File: config.mk
export PLATFORM = asap7
export DESIGN_NAME = bf_weight_ctrl
export DESIGN_NICKNAME = d
export VERILOG_FILES = /design/src/rtl/bf_pkg.sv /design/src/rtl/bf_weight_bank.sv /design/src/rtl/bf_weight_ctrl.sv
export SDC_FILE = /design/constraint.sdc
export NUM_CORES = 1
export LEC_CHECK = 0
export BUFFER_PORTS_ARGS = -buffer_cell BUFx4_ASAP7_75t_R
export CELL_PAD_IN_SITES_DETAIL_PLACEMENT = 1
export CELL_PAD_IN_SITES_GLOBAL_PLACEMENT = 2
export CORE_AREA = 1 1 22.7 22.9
export CORNER = WC
export DETAILED_ROUTE_END_ITERATION = 10
export DIE_AREA = 0 0 23.7 23.9
export PLACE_DENSITY = 0.83
export SETUP_SLACK_MARGIN = 2.0
export SYNTH_ARGS = -nofsm -noshare
export SYNTH_HDL_FRONTEND = slang
export SYNTH_SLANG_ARGS = --single-unit
File: constraint.sdc
# times in ps, capacitances in fF
create_clock -name clock -period 905 [get_ports clock]
set_clock_uncertainty 10 [all_clocks]
set_input_delay 90.5 -clock clock [delete_from_list [all_inputs] [get_ports clock]]
set_output_delay 90.5 -clock clock [all_outputs]
set_load 1 [all_outputs]
File: src/rtl/bf_pkg.sv
// Shared definitions for the beamformer weight controller.
//   NUM_CH, W_W          : default channel count and weight word width
//   WSEL_*               : wr_sel / rd_sel encodings of the four weight kinds
//   state_t              : controller FSM states
package bf_pkg;

  localparam int unsigned NUM_CH = 8;
  localparam int unsigned W_W    = 5;

  localparam logic [1:0] WSEL_COS1 = 2'd0;
  localparam logic [1:0] WSEL_SIN1 = 2'd1;
  localparam logic [1:0] WSEL_COS2 = 2'd2;
  localparam logic [1:0] WSEL_SIN2 = 2'd3;

  typedef enum logic {
    IDLE  = 1'b0,
    ARMED = 1'b1
  } state_t;

endpackage

File: src/rtl/bf_weight_bank.sv
// NUM_CH x 4 x W_W weight register file.
//   clock, reset         : system clock, synchronous active-high reset (clears all words)
//   wr_en/wr_ch/wr_sel/wr_data : single-word write; out-of-range wr_ch is dropped
//   load_en, load_*      : whole-bank parallel load (has priority over wr_en)
//   rd_cos_1..rd_sin_2   : flattened contents, ch i at [W_W*i +: W_W]
module bf_weight_bank
  import bf_pkg::*;
#(
  parameter int unsigned NUM_CH = bf_pkg::NUM_CH,
  parameter int unsigned W_W    = bf_pkg::W_W
) (
  input  logic                  clock,
  input  logic                  reset,
  input  logic                  wr_en,
  input  logic [2:0]            wr_ch,
  input  logic [1:0]            wr_sel,
  input  logic [W_W-1:0]        wr_data,
  input  logic                  load_en,
  input  logic [NUM_CH*W_W-1:0] load_cos_1,
  input  logic [NUM_CH*W_W-1:0] load_sin_1,
  input  logic [NUM_CH*W_W-1:0] load_cos_2,
  input  logic [NUM_CH*W_W-1:0] load_sin_2,
  output logic [NUM_CH*W_W-1:0] rd_cos_1,
  output logic [NUM_CH*W_W-1:0] rd_sin_1,
  output logic [NUM_CH*W_W-1:0] rd_cos_2,
  output logic [NUM_CH*W_W-1:0] rd_sin_2
);

  logic [W_W-1:0] mem_q [NUM_CH][4];

  always_ff @(posedge clock) begin
    if (reset) begin
      mem_q <= '{default: '0};
    end else if (load_en) begin
      for (int unsigned i = 0; i < NUM_CH; i++) begin
        mem_q[i][WSEL_COS1] <= load_cos_1[W_W*i +: W_W];
        mem_q[i][WSEL_SIN1] <= load_sin_1[W_W*i +: W_W];
        mem_q[i][WSEL_COS2] <= load_cos_2[W_W*i +: W_W];
        mem_q[i][WSEL_SIN2] <= load_sin_2[W_W*i +: W_W];
      end
    end else if (wr_en && (32'(wr_ch) < NUM_CH)) begin
      mem_q[wr_ch][wr_sel] <= wr_data;
    end
  end

  always_comb begin
    rd_cos_1 = '0;
    rd_sin_1 = '0;
    rd_cos_2 = '0;
    rd_sin_2 = '0;
    for (int unsigned i = 0; i < NUM_CH; i++) begin
      rd_cos_1[W_W*i +: W_W] = mem_q[i][WSEL_COS1];
      rd_sin_1[W_W*i +: W_W] = mem_q[i][WSEL_SIN1];
      rd_cos_2[W_W*i +: W_W] = mem_q[i][WSEL_COS2];
      rd_sin_2[W_W*i +: W_W] = mem_q[i][WSEL_SIN2];
    end
  end

endmodule

File: src/rtl/bf_weight_ctrl.sv
// Beamformer phase-shift weight controller.
// Weight writes land in a shadow bank; a commit arms a transfer that copies the
// whole shadow bank into the active bank on the next tick_i, so every channel
// changes beam on the same edge at a prescale-phase boundary.
// Ports:
//   clock, reset            : system clock, synchronous active-high reset
//   tick_i                  : prescale-phase boundary pulse
//   wr_valid/wr_ready, wr_ch/wr_sel/wr_data : shadow write port
//   commit_valid/commit_ready : commit request handshake
//   commit_done_o           : pulse on the cycle after the active bank updates
//   pending_o               : commit accepted, swap not yet done
//   commit_cnt_o            : completed swap count (wraps)
//   w_cos_1_o..w_sin_2_o    : active weights, ch i at [W_W*i +: W_W]
// Optional (macro BF_WCTRL_READBACK_EN):
//   rd_valid/rd_ch/rd_sel/rd_bank -> rd_data_o/rd_data_valid_o one cycle later
module bf_weight_ctrl
  import bf_pkg::*;
#(
  parameter int unsigned NUM_CH = bf_pkg::NUM_CH,
  parameter int unsigned W_W    = bf_pkg::W_W,
  parameter int unsigned CNT_W  = 8
) (
  input  logic                  clock,
  input  logic                  reset,
  input  logic                  tick_i,
  input  logic                  wr_valid,
  output logic                  wr_ready,
  input  logic [2:0]            wr_ch,
  input  logic [1:0]            wr_sel,
  input  logic [W_W-1:0]        wr_data,
  input  logic                  commit_valid,
  output logic                  commit_ready,
  output logic                  commit_done_o,
  output logic                  pending_o,
  output logic [CNT_W-1:0]      commit_cnt_o,
  output logic [NUM_CH*W_W-1:0] w_cos_1_o,
  output logic [NUM_CH*W_W-1:0] w_sin_1_o,
  output logic [NUM_CH*W_W-1:0] w_cos_2_o,
  output logic [NUM_CH*W_W-1:0] w_sin_2_o
`ifdef BF_WCTRL_READBACK_EN
  ,
  input  logic                  rd_valid,
  input  logic [2:0]            rd_ch,
  input  logic [1:0]            rd_sel,
  input  logic                  rd_bank,
  output logic [W_W-1:0]        rd_data_o,
  output logic                  rd_data_valid_o
`endif
);

  state_t state_q, state_d;
  logic   swap;
  logic   shadow_wr;

  logic [NUM_CH*W_W-1:0] sh_cos_1, sh_sin_1, sh_cos_2, sh_sin_2;

  // State register
  always_ff @(posedge clock) begin
    if (reset) state_q <= IDLE;
    else       state_q <= state_d;
  end

  // Next state: tick_i in IDLE is ignored, so a commit accepted together
  // with a tick waits for the following tick.
  always_comb begin
    state_d = state_q;
    unique case (state_q)
      IDLE:    if (commit_valid) state_d = ARMED;
      ARMED:   if (tick_i)       state_d = IDLE;
      default: state_d = IDLE;
    endcase
  end

  // Outputs: handshakes open only in IDLE, which freezes the shadow bank while armed
  always_comb begin
    wr_ready     = 1'b0;
    commit_ready = 1'b0;
    pending_o    = 1'b0;
    swap         = 1'b0;
    unique case (state_q)
      IDLE: begin
        wr_ready     = 1'b1;
        commit_ready = 1'b1;
      end
      ARMED: begin
        pending_o = 1'b1;
        swap      = tick_i;
      end
      default: ;
    endcase
  end

  assign shadow_wr = wr_valid & wr_ready;

  always_ff @(posedge clock) begin
    if (reset) begin
      commit_done_o <= 1'b0;
      commit_cnt_o  <= '0;
    end else begin
      commit_done_o <= swap;
      if (swap) commit_cnt_o <= commit_cnt_o + 1'b1;
    end
  end

  bf_weight_bank #(.NUM_CH(NUM_CH), .W_W(W_W)) u_shadow (
    .clock      (clock),
    .reset      (reset),
    .wr_en      (shadow_wr),
    .wr_ch      (wr_ch),
    .wr_sel     (wr_sel),
    .wr_data    (wr_data),
    .load_en    (1'b0),
    .load_cos_1 ('0),
    .load_sin_1 ('0),
    .load_cos_2 ('0),
    .load_sin_2 ('0),
    .rd_cos_1   (sh_cos_1),
    .rd_sin_1   (sh_sin_1),
    .rd_cos_2   (sh_cos_2),
    .rd_sin_2   (sh_sin_2)
  );

  bf_weight_bank #(.NUM_CH(NUM_CH), .W_W(W_W)) u_active (
    .clock      (clock),
    .reset      (reset),
    .wr_en      (1'b0),
    .wr_ch      ('0),
    .wr_sel     ('0),
    .wr_data    ('0),
    .load_en    (swap),
    .load_cos_1 (sh_cos_1),
    .load_sin_1 (sh_sin_1),
    .load_cos_2 (sh_cos_2),
    .load_sin_2 (sh_sin_2),
    .rd_cos_1   (w_cos_1_o),
    .rd_sin_1   (w_sin_1_o),
    .rd_cos_2   (w_cos_2_o),
    .rd_sin_2   (w_sin_2_o)
  );

`ifdef BF_WCTRL_READBACK_EN
  logic [NUM_CH*W_W-1:0] rd_bus;
  logic [W_W-1:0]        rd_word;

  // Reads sample the banks' current contents, i.e. before any same-edge write or swap
  always_comb begin
    rd_bus  = '0;
    rd_word = '0;
    unique case (rd_sel)
      WSEL_COS1: rd_bus = rd_bank ? w_cos_1_o : sh_cos_1;
      WSEL_SIN1: rd_bus = rd_bank ? w_sin_1_o : sh_sin_1;
      WSEL_COS2: rd_bus = rd_bank ? w_cos_2_o : sh_cos_2;
      WSEL_SIN2: rd_bus = rd_bank ? w_sin_2_o : sh_sin_2;
      default:   rd_bus = '0;
    endcase
    if (32'(rd_ch) < NUM_CH) rd_word = rd_bus[W_W*rd_ch +: W_W];
  end

  always_ff @(posedge clock) begin
    if (reset) begin
      rd_data_valid_o <= 1'b0;
      rd_data_o       <= '0;
    end else begin
      rd_data_valid_o <= rd_valid;
      if (rd_valid) rd_data_o <= rd_word;
    end
  end
`endif

endmodule

-- Word level (Yosys, flattened, before mapping)
Index checks and enable logic that the tools add are counted.
- bits in registers: 330
- bits of input ports: 15
- output and inout port bits: 172
- add/sub/neg operators: 1
- order comparisons: 4
- mux-type cells: 11
- bitwise gates (word level): 4
- reductions and logical operators: 2
- operators by type and width (operator ; count):
    $bwmux W160 ; 1
    $demux W20 S3 ; 1
    $mux W20 ; 1
    $demux W5 S2 ; 1
    $add A8 B1 Y8 const B ; 1
    $mux W1 ; 5
    $mux W5 ; 1
    $ge A4 B4 Y1 const B ; 1
    $lt A4 B1 Y1 const B ; 1
    $not A3 Y4 ; 1
    $ge A3 B3 Y1 const B ; 1
    $lt A3 B1 Y1 const B ; 1
    $not A2 Y3 ; 1
    $logic_and A1 B1 Y1 ; 2
    $pmux W1 S2 ; 1
    $and A1 B1 Y1 ; 1
    $not A1 Y1 ; 1

-- Logic depth before layout (Yosys ltp)
Gate-level depths: netlist (run 1).
- word-level depth: 8
- depth in mapped cells: 8
- gate-level depth less buffers: 4

-- Hierarchy
A second synthesis (run 1) with hierarchy kept.
- cells, all modules: 2089
- area, all modules: 258.897 um2
- by module, submodules not included (module ; times used ; cells each ; area each (um2) ; sequential area each (um2)):
    bf_weight_bank ; 2 ; 1016 ; 126.073 ; 46.656
    bf_weight_ctrl ; 1 ; 57 ; 6.751 ; 2.916

-- Worst setup path after synthesis (run 1)
OpenSTA, ideal clock, no wires.
- path kind: reg-to-reg
- start: register state_q
- end: register u_shadow.mem_q (netlist bit u_shadow.rd_sin_2[15])
- setup time: 26.8 ps
- arrival: 363.2 ps
- setup slack: 505.0 ps
- cell stages (with the launch flop): 9
- period minus slack after synthesis: 400.0 ps
- cell sequence: DFFHQNx1 -> BUFx6f -> NAND3x2 -> BUFx6f -> OR4x1 -> BUFx6f -> NAND2x1 -> OA211x2 -> BUFx6f
- cells in the longest elaborated chain, start to end: 2
- ends and longest elaborated chain (what ; RTL line ; source):
    start: declaration ; bf_weight_ctrl.sv:51 ; state_t state_q, state_d;
    start signal: assignment ; bf_weight_ctrl.sv:60 ; else state_q <= state_d;
    $mux W1 ; bf_weight_ctrl.sv:80 ; unique case (state_q)
    $and A1 B1 Y1 ; bf_weight_ctrl.sv:93 ; assign shadow_wr = wr_valid & wr_ready;
    end signal: indexed assignment ; bf_weight_bank.sv:38 ; mem_q[i][WSEL_COS2] <= load_cos_2[W_W*i +: W_W];
    end signal: indexed assignment ; bf_weight_bank.sv:39 ; mem_q[i][WSEL_SIN2] <= load_sin_2[W_W*i +: W_W];
    end signal: indexed assignment ; bf_weight_bank.sv:42 ; mem_q[wr_ch][wr_sel] <= wr_data;
    end: declaration ; bf_weight_bank.sv:29 ; logic [W_W-1:0] mem_q [NUM_CH][4];
Every way passes these cells.
A chain may end at the register's enable or synchronous reset.

-- Final worst setup path (run 1)
- start: register state_q
- end: register u_active.mem_q (netlist bit u_active.rd_sin_2[34])
- cells in the longest elaborated chain, start to end: 1
- ends and longest elaborated chain (what ; RTL line):
    $mux W1 ; bf_weight_ctrl.sv:80
    end signal: indexed assignment ; bf_weight_bank.sv:38
    end signal: indexed assignment ; bf_weight_bank.sv:39
    end signal: indexed assignment ; bf_weight_bank.sv:42
    end: declaration ; bf_weight_bank.sv:29
Every way passes these cells.

==> key figures, run 1 <==
Clock tree
  – Reg clk slew, reported paths: 24 ps
  – Num CTS Buffers: 19
  – H-tree depth: 1
  – Root Driver: BUFx8
  – Clock Path Buffers: 3
  – Worst-skew pair later-pin latency: 123 ps
  – Clock Sinks: 330
  – CTS tree: built

Final layout
  – Fraction of layout cells with a size suffix above 1: 0.308
  – P&R area growth vs syn: 2.81%
  – Cell area after layout: just over 200 um2
  – Final non-filler cell total: 1480
  – Net count reported at finish: 1324
  – Number of diodes: 0
  – Fillers: 2635

Timing
  – Setup TNS: 0 ps
  – Final min period: 557 ps
  – Fin. Hold Viols: 0
  – Fin. max-slew vios: 0
  – FMAX: between 1500 and 2000 MHz
  – Final setup fails: 0
  – RSZ-0062 raised after global routing: no
  – Hold Slack: roughly 27 ps
  – Worst slew pin tran: 254 ps
  – Period utilisation layout: 0.616
  – Rel. slew slack: 0.205

Logic synthesis
  – Yosys cell types: 25
  – Synth Register Bits: 330
  – Ys Warns: 1
  – Sequential area share after synthesis: 0.492
  – Mapped cell area: 196 um2
  – Post-Syn Nets: roughly 1400
  – Cell count after synthesis: 1362
  – Syn avg cell area: 0.144 um2

Floorplanning
  – Die area: 566 um2
  – Core area: 468 um2
  – Starting Density: 0.418
  – Die W: 23.7 um
  – Cell row count: 80
  – Die Y: 23.9 um
  – IO Pins: roughly 190

Global routing
  – Busiest grt layer: M2
  – Grt ovf: 0
  – Vias in the first global route: between 10000 and 15000
  – First-pass GRT wire length: 5.79 mm
  – GR Util All Layers: 0.0788
  – M3 Track Usage GR: 0.154
  – M2 Use GR: 0.193
  – GR Layer Usage M4: 0.0213
  – Largest net degree at the start of global routing: a little over 90

Critical path
  – Crit path max fanout: around 50
  – Critical path startpoint: state_q
  – Crit. End Element: flop
  – CP required: 1004 ps
  – Crit Path Class: reg2reg
  – Launch point of the worst reg-to-reg path: state_q
  – Crit path launch type: flop
  – Critical Path AT: about 660 ps

Power and ir drop
  – Static leakage: 2970 nW
  – Pwr/cell area: 3070 nW/um2
  – VDD IR max: roughly 1.7 mV

Hold path
  – Worst Hold Class: in2reg
  – Hold Startpoint: commit_valid

Flow run
  – Max Cap Viol: 0

Detailed routing
  – Drt drc: 0
  – Post-detailed-route via-to-cell ratio: 7.44
  – DR WL/cell: roughly 2.6 um
  – Post-Route WL: 3.79 mm
  – DRT Pass-1 Iters: 4
  – Iteration-0 DRC Markers: 162
  – DR vias: about 11000
  – Post-route ant nets: 0

Placement
  – Post-Place Cells: 1447
  – DP Area: 194 um2
  – Gpl congestion: approximately 0.53
  – PortBufs: 186
  – Estimated wirelength of the detail-placed design: 2.44 mm

Run status
  – Status: finished, final reports clean
==> layout by cell type, fill, tap and decap left out, drive strengths merged, types with 9 or more instances in the layout <==
master / n
DFFHQN: 330
BUF: 227
INV: 212
OA211: 161
OAI22: 160
NAND2: 140
AO21: 32
OR5: 14
OR4: 11
OR3: 9
==> worst max-delay path: stages (launching register included) <==
cell	delay (ps)
DFFHQNx1	144
INVx2	34
AO21x2	120
BUFx5	134
OAI22x1	45
==> final cells by class <==
class | instances | area (um2) | area share
multi-input cells | 551 | 63.4 | 0.315
clock buffers | 29 | 7.09 | 0.0352
inverters | 209 | 9.26 | 0.0460
well taps | 160 | 4.67 | 0.0232
flip-flops and latches | 330 | 96.2 | 0.478
clock inverters | 3 | 0.277 | 0.00138
repair buffers | 198 | 20.2 | 0.101
==> layer usage <==
metal | wire length, um | vias to the layer above
M7 | 0 | -
M6 | 0 | 0
M5 | 125 | 0
M4 | 283 | 113
M3 | 1730 | 476
M2 | 1650 | 6145
M1 | - | 4272
==> cells by family (layout without fill, tap and decap cells) <==
group	count (synthesis)	in the layout	synth area share
buffers and inverters	481	439	0.184
xor gates and xnor gates	2	2	0.00164
and+or+nand+nor	192	192	0.0906
AOI/OAI and AO/OA	357	357	0.232
DFF	330	330	0.492
==> registers in the layout, summed over array words and instances, names as in the netlist <==
| name | flops |
|---|---|
| u_active.rd_cos_1 | 40 |
| u_shadow.rd_cos_1 | 40 |
| commit_done_o | 1 |
| u_shadow.rd_sin_1 | 40 |
| u_active.rd_sin_1 | 40 |
| commit_cnt_o | 8 |
| u_shadow.rd_sin_2 | 40 |
| u_active.rd_sin_2 | 40 |
| state_q | 1 |
| u_active.rd_cos_2 | 40 |
| u_shadow.rd_cos_2 | 40 |
==> through the flow <==
| stage | worst slack [ps] | total power [mW] | utilization |
|---|---|---|---|
| after floorplan | 505 | 0.389 | - |
| after detailed placement | 374 | 0.390 | 0.414 |
| after global routing | 324 | 0.632 | 0.430 |
| after global placement | 381 | 0.389 | 0.414 |
| after CTS | 362 | 0.621 | 0.430 |
| final | 348 | 0.618 | 0.430 |
==> worst paths after layout <==
check,cells past startpoint,end,slack (ps)
setup / recovery,4,u_active.rd_sin_2[34],348
hold / removal,4,state_q,27
setup reg to reg,4,u_active.rd_sin_2[34],348
hold reg to reg,1,u_active.rd_sin_1[13],61
==> where the power goes <==
part / switching [mW] / internal, mW / total (mW)
registers: 0.00226 / 0.344 / 0.347
clock network: 0.113 / 0.127 / 0.240
logic: 0.0209 / 0.00752 / 0.0304
total: 0.136 / 0.479 / 0.618
==> synth_stat cells <==
cell type	instances	share of area
DFFHQNx1	330	0.49
INVx1	205	0.046
OA211x2	161	0.096
OAI22x1	160	0.12
NAND2x1	139	0.062
BUFx2	122	0.045
BUFx6f	77	0.057
BUFx3	62	0.028
AO21x1	32	0.014
OR5x1	14	0.0083
BUFx4f	11	0.0066
OR4x1	11	0.0057
OR3x1	9	0.0040
AND3x1	8	0.0036
OR2x2	4	0.0018
INVx2	3	0.00089
OAI21x1	3	0.0018
AND2x2	2	0.00089
AND4x1	2	0.0010
XNOR2x2	2	0.0016
AOI21x1	1	0.00060
INVx3	1	0.00037
NAND2x2	1	0.00075
NAND3x1	1	0.00082
NAND3x2	1	0.0015
==> timing repair <==
action	in CTS	in global routing
hold endpoints to repair	1	0
hold buffers	1	0
setup buffers	0	0
resized for setup	0	0
Note: power is estimated with default switching activity, not from simulation.
==> run 2, diff against run 1 <==
--- a/config.mk
+++ b/config.mk
@@ -8,11 +8,11 @@
 export BUFFER_PORTS_ARGS = -buffer_cell BUFx4_ASAP7_75t_R
 export CELL_PAD_IN_SITES_DETAIL_PLACEMENT = 1
 export CELL_PAD_IN_SITES_GLOBAL_PLACEMENT = 2
-export CORE_AREA = 1 1 22.7 22.9
+export CORE_AREA = 1 1 23.6 23.8
 export CORNER = WC
 export DETAILED_ROUTE_END_ITERATION = 10
-export DIE_AREA = 0 0 23.7 23.9
-export PLACE_DENSITY = 0.83
+export DIE_AREA = 0 0 24.6 24.8
+export PLACE_DENSITY = 0.78
 export SETUP_SLACK_MARGIN = 2.0
 export SYNTH_ARGS = -nofsm -noshare
 export SYNTH_HDL_FRONTEND = slang
==> constraint.sdc (replaced) <==
# times in ps, capacitances in fF
create_clock -name clock -period 525 [get_ports clock]
set_clock_uncertainty 10 [all_clocks]
set_input_delay 52.5 -clock clock [delete_from_list [all_inputs] [get_ports clock]]
set_output_delay 52.5 -clock clock [all_outputs]
set_load 1 [all_outputs]
==> key figures, run 2 (synthesis results as in run 1) <==
Critical path
  – Crit Path Class: reg2reg (unchanged)
  – CP required: 612 ps (was 1004 ps)
  – Buf/Inv on CP: 0 (was 2)
  – Slowest-stage cell, CP: OR5x1 (was DFFHQNx1)
  – Crit path max fanout: 16 (was 49)
  – Reg2reg setup slack: 84 ps (was 348 ps)
  – Worst setup path endpoint: u_shadow.rd_sin_2[14] (was u_active.rd_sin_2[34])
  – WP depth: 4 (unchanged)
  – Crit path launch type: flop (unchanged)
  – Critical Path AT: 529 ps (was 656 ps)
  – Launch point of the worst reg-to-reg path: state_q (unchanged)
  – R2r endpoint: u_shadow.rd_sin_2[14] (was u_active.rd_sin_2[34])
  – Worst Reg2Reg Path Length in Cells: 4 (unchanged)
  – Worst path max stage delay: 132 ps (was 144 ps)
  – Crit. End Element: flop (unchanged)
  – Critical path startpoint: state_q (unchanged)
  – CP cell instances: NAND3x2 -> OR5x1 -> NAND2x1 -> OA211x2 (was INVx2 -> AO21x2 -> BUFx5 -> OAI22x1)
  – Critical path's top delay family: simple AND/OR/NAND/NOR gates (was buffers and inverters)

Final layout
  – Fillers: 2787 (was 2635)
  – Net count reported at finish: 1344 (was 1324)
  – Most common cell after layout, fill and taps aside: DFFHQNx1 (unchanged)
  – Most frequent cells in the layout: 330 x DFFHQNx1, 204 x INVx1, 186 x BUFx4 (unchanged)
  – Fraction of layout cells with a size suffix above 1: 0.319 (was 0.308)
  – Multi-input gate area: 63.4 um2 (unchanged)
  – Storage element area: 96.2 um2 (unchanged)
  – P&R area growth vs syn: 4.31% (was 2.81%)
  – Number of diodes: 0 (unchanged)
  – Cell area after layout: 204 um2 (was 201 um2)

Global routing
  – Grt ovf: 0 (unchanged)
  – First-pass GRT wire length: 6.04 mm (was 5.79 mm)
  – Largest net degree at the start of global routing: 70 (was 93)
  – GR Util All Layers: 0.0762 (was 0.0788)
  – Vias in the first global route: 10700 (was 10500)

Clock tree
  – Root Driver: BUFx8 (unchanged)
  – Clock Path Buffers: 3 (unchanged)
  – Worst-skew pair later-pin latency: 127 ps (was 123 ps)
  – CTS tree: built (unchanged)
  – H-tree depth: 1 (unchanged)
  – Clock Sinks: 330 (unchanged)
  – Cts repair resizes: 0 (unchanged)
  – Num CTS Buffers: 19 (unchanged)
  – Reg clk slew, reported paths: 26 ps (was 24 ps)

Power and ir drop
  – Pwr/cell area: 5390 nW/um2 (was 3070 nW/um2)
  – Total power: 1.10 mW (was 0.618 mW)
  – VDD IR max: 1.94 mV (was 1.73 mV)
  – Static leakage: 3030 nW (was 2970 nW)

Timing
  – FMAX: 2270 MHz (was 1790 MHz)
  – Fin. Hold Viols: 0 (unchanged)
  – RSZ-0062 raised after global routing: no (unchanged)
  – Period utilisation layout: 0.841 (was 0.616)
  – Setup ws final: 83.6 ps (was 348 ps)
  – Final min period: 441 ps (was 557 ps)
  – Fin. max-slew vios: 0 (unchanged)
  – Final setup fails: 0 (unchanged)
  – Rel. slew slack: 0.413 (was 0.205)
  – Worst slew pin tran: 188 ps (was 254 ps)
  – Setup TNS: 0 ps (unchanged)

Detailed routing
  – M3 Routed Length: 1.82 mm (was 1.73 mm)
  – Iteration-0 DRC Markers: 247 (was 162)
  – Post-route ant nets: 0 (unchanged)
  – DRT Pass-1 Iters: 4 (unchanged)
  – DR WL/cell: 2.61 um (was 2.56 um)
  – Drt drc: 0 (unchanged)
  – M2 WL: 1.72 mm (was 1.65 mm)
  – Post-Route WL: 3.94 mm (was 3.79 mm)
  – Post-detailed-route via-to-cell ratio: 7.45 (was 7.44)
  – DR WL M4: 273 um (was 283 um)
  – DR vias: 11200 (was 11000)

Floorplanning
  – Die Y: 24.8 um (was 23.9 um)
  – IO Pins: 187 (unchanged)
  – Die W: 24.6 um (was 23.7 um)
  – Core area: 512 um2 (was 468 um2)
  – Die area: 610 um2 (was 566 um2)
  – Starting Density: 0.382 (was 0.418)
  – Cell row count: 84 (was 80)

Run status
  – Status: finished, final reports clean (unchanged)

Flow run
  – Max Cap Viol: 0 (unchanged)

Placement
  – Gpl congestion: 0.540 (was 0.530)
  – Pre-CTS setup slack: 85.3 ps (was 374 ps)
  – Estimated wirelength of the detail-placed design: 2.62 mm (was 2.44 mm)
  – DP Area: 196 um2 (was 194 um2)
  – PortBufs: 186 (unchanged)

Hold path
  – Worst Hold Class: in2reg (unchanged)
[run 2: cell count changes in the layout (fill, tap and decap cells not counted), sizes merged]
cell	previous run	this run
INV	212	210
BUF	227	249
[run 2: where the power goes]
part           internal (mW)  switching, mW  total (mW)
registers              0.593        0.00380       0.598
logic                 0.0151         0.0370      0.0541
clock network          0.252          0.195       0.448
[run 2: cell type report]
| type | count | share of cell area |
|---|---|---|
| Tap cell | 168 | 0.0240 |
| Multi-Input combinational cell | 551 | 0.311 |
| Sequential cell | 330 | 0.471 |
| Timing Repair Buffer | 218 | 0.108 |
| Clock buffer | 31 | 0.0396 |
| Inverter | 209 | 0.0454 |
| Clock inverter | 1 | 0.000357 |
[run 2: how the worst min path moves through the flow]
stage	startpoint	endpoint	slack, ps	cells past startpoint
after global routing	tick_i	commit_cnt_o[0]	2	3
after global placement	u_shadow.rd_cos_1[25]	u_active.rd_cos_1[25]	67	1
after CTS	tick_i	commit_cnt_o[0]	4	3
after floorplan	commit_valid	state_q	50	2
after detailed placement	u_active.rd_sin_2[12]	u_active.rd_sin_2[12]	68	1
final	tick_i	commit_cnt_o[0]	8	3
[run 2: worst reg2reg max path: cells and delay by family (launching register included)]
family,cells,stage delay [ps]
AND/OR/NAND/NOR,3,233
flip-flops,1,127
AO/OA/AOI/OAI,1,43
[run 2: per-layer routing]
layer | part of all wire | vias to the layer above | global-route usage
M1 | - | 4313 | -
M2 | 0.44 | 6292 | 0.186
M3 | 0.46 | 503 | 0.148
M4 | 0.069 | 123 | 0.0208
M5 | 0.032 | 0 | 0.0174
M6 | 0 | 0 | 0
M7 | 0 | - | 0
[run 2: metrics by stage]
step	hold WS, ps	util	instances
2_1_floorplan	49.5	-	1362
3_5_place_dp	68.1	0.382	1473
4_1_cts	3.92	0.399	1508
5_1_grt	2.46	0.399	1508
3_3_place_gp	67.4	0.382	1473
6_report	7.98	0.399	1508
[run 2: timing repair]
action,in CTS,in global routing
hold buffers,3,0
setup buffers,0,0
endpoints found under the hold margin,1,0
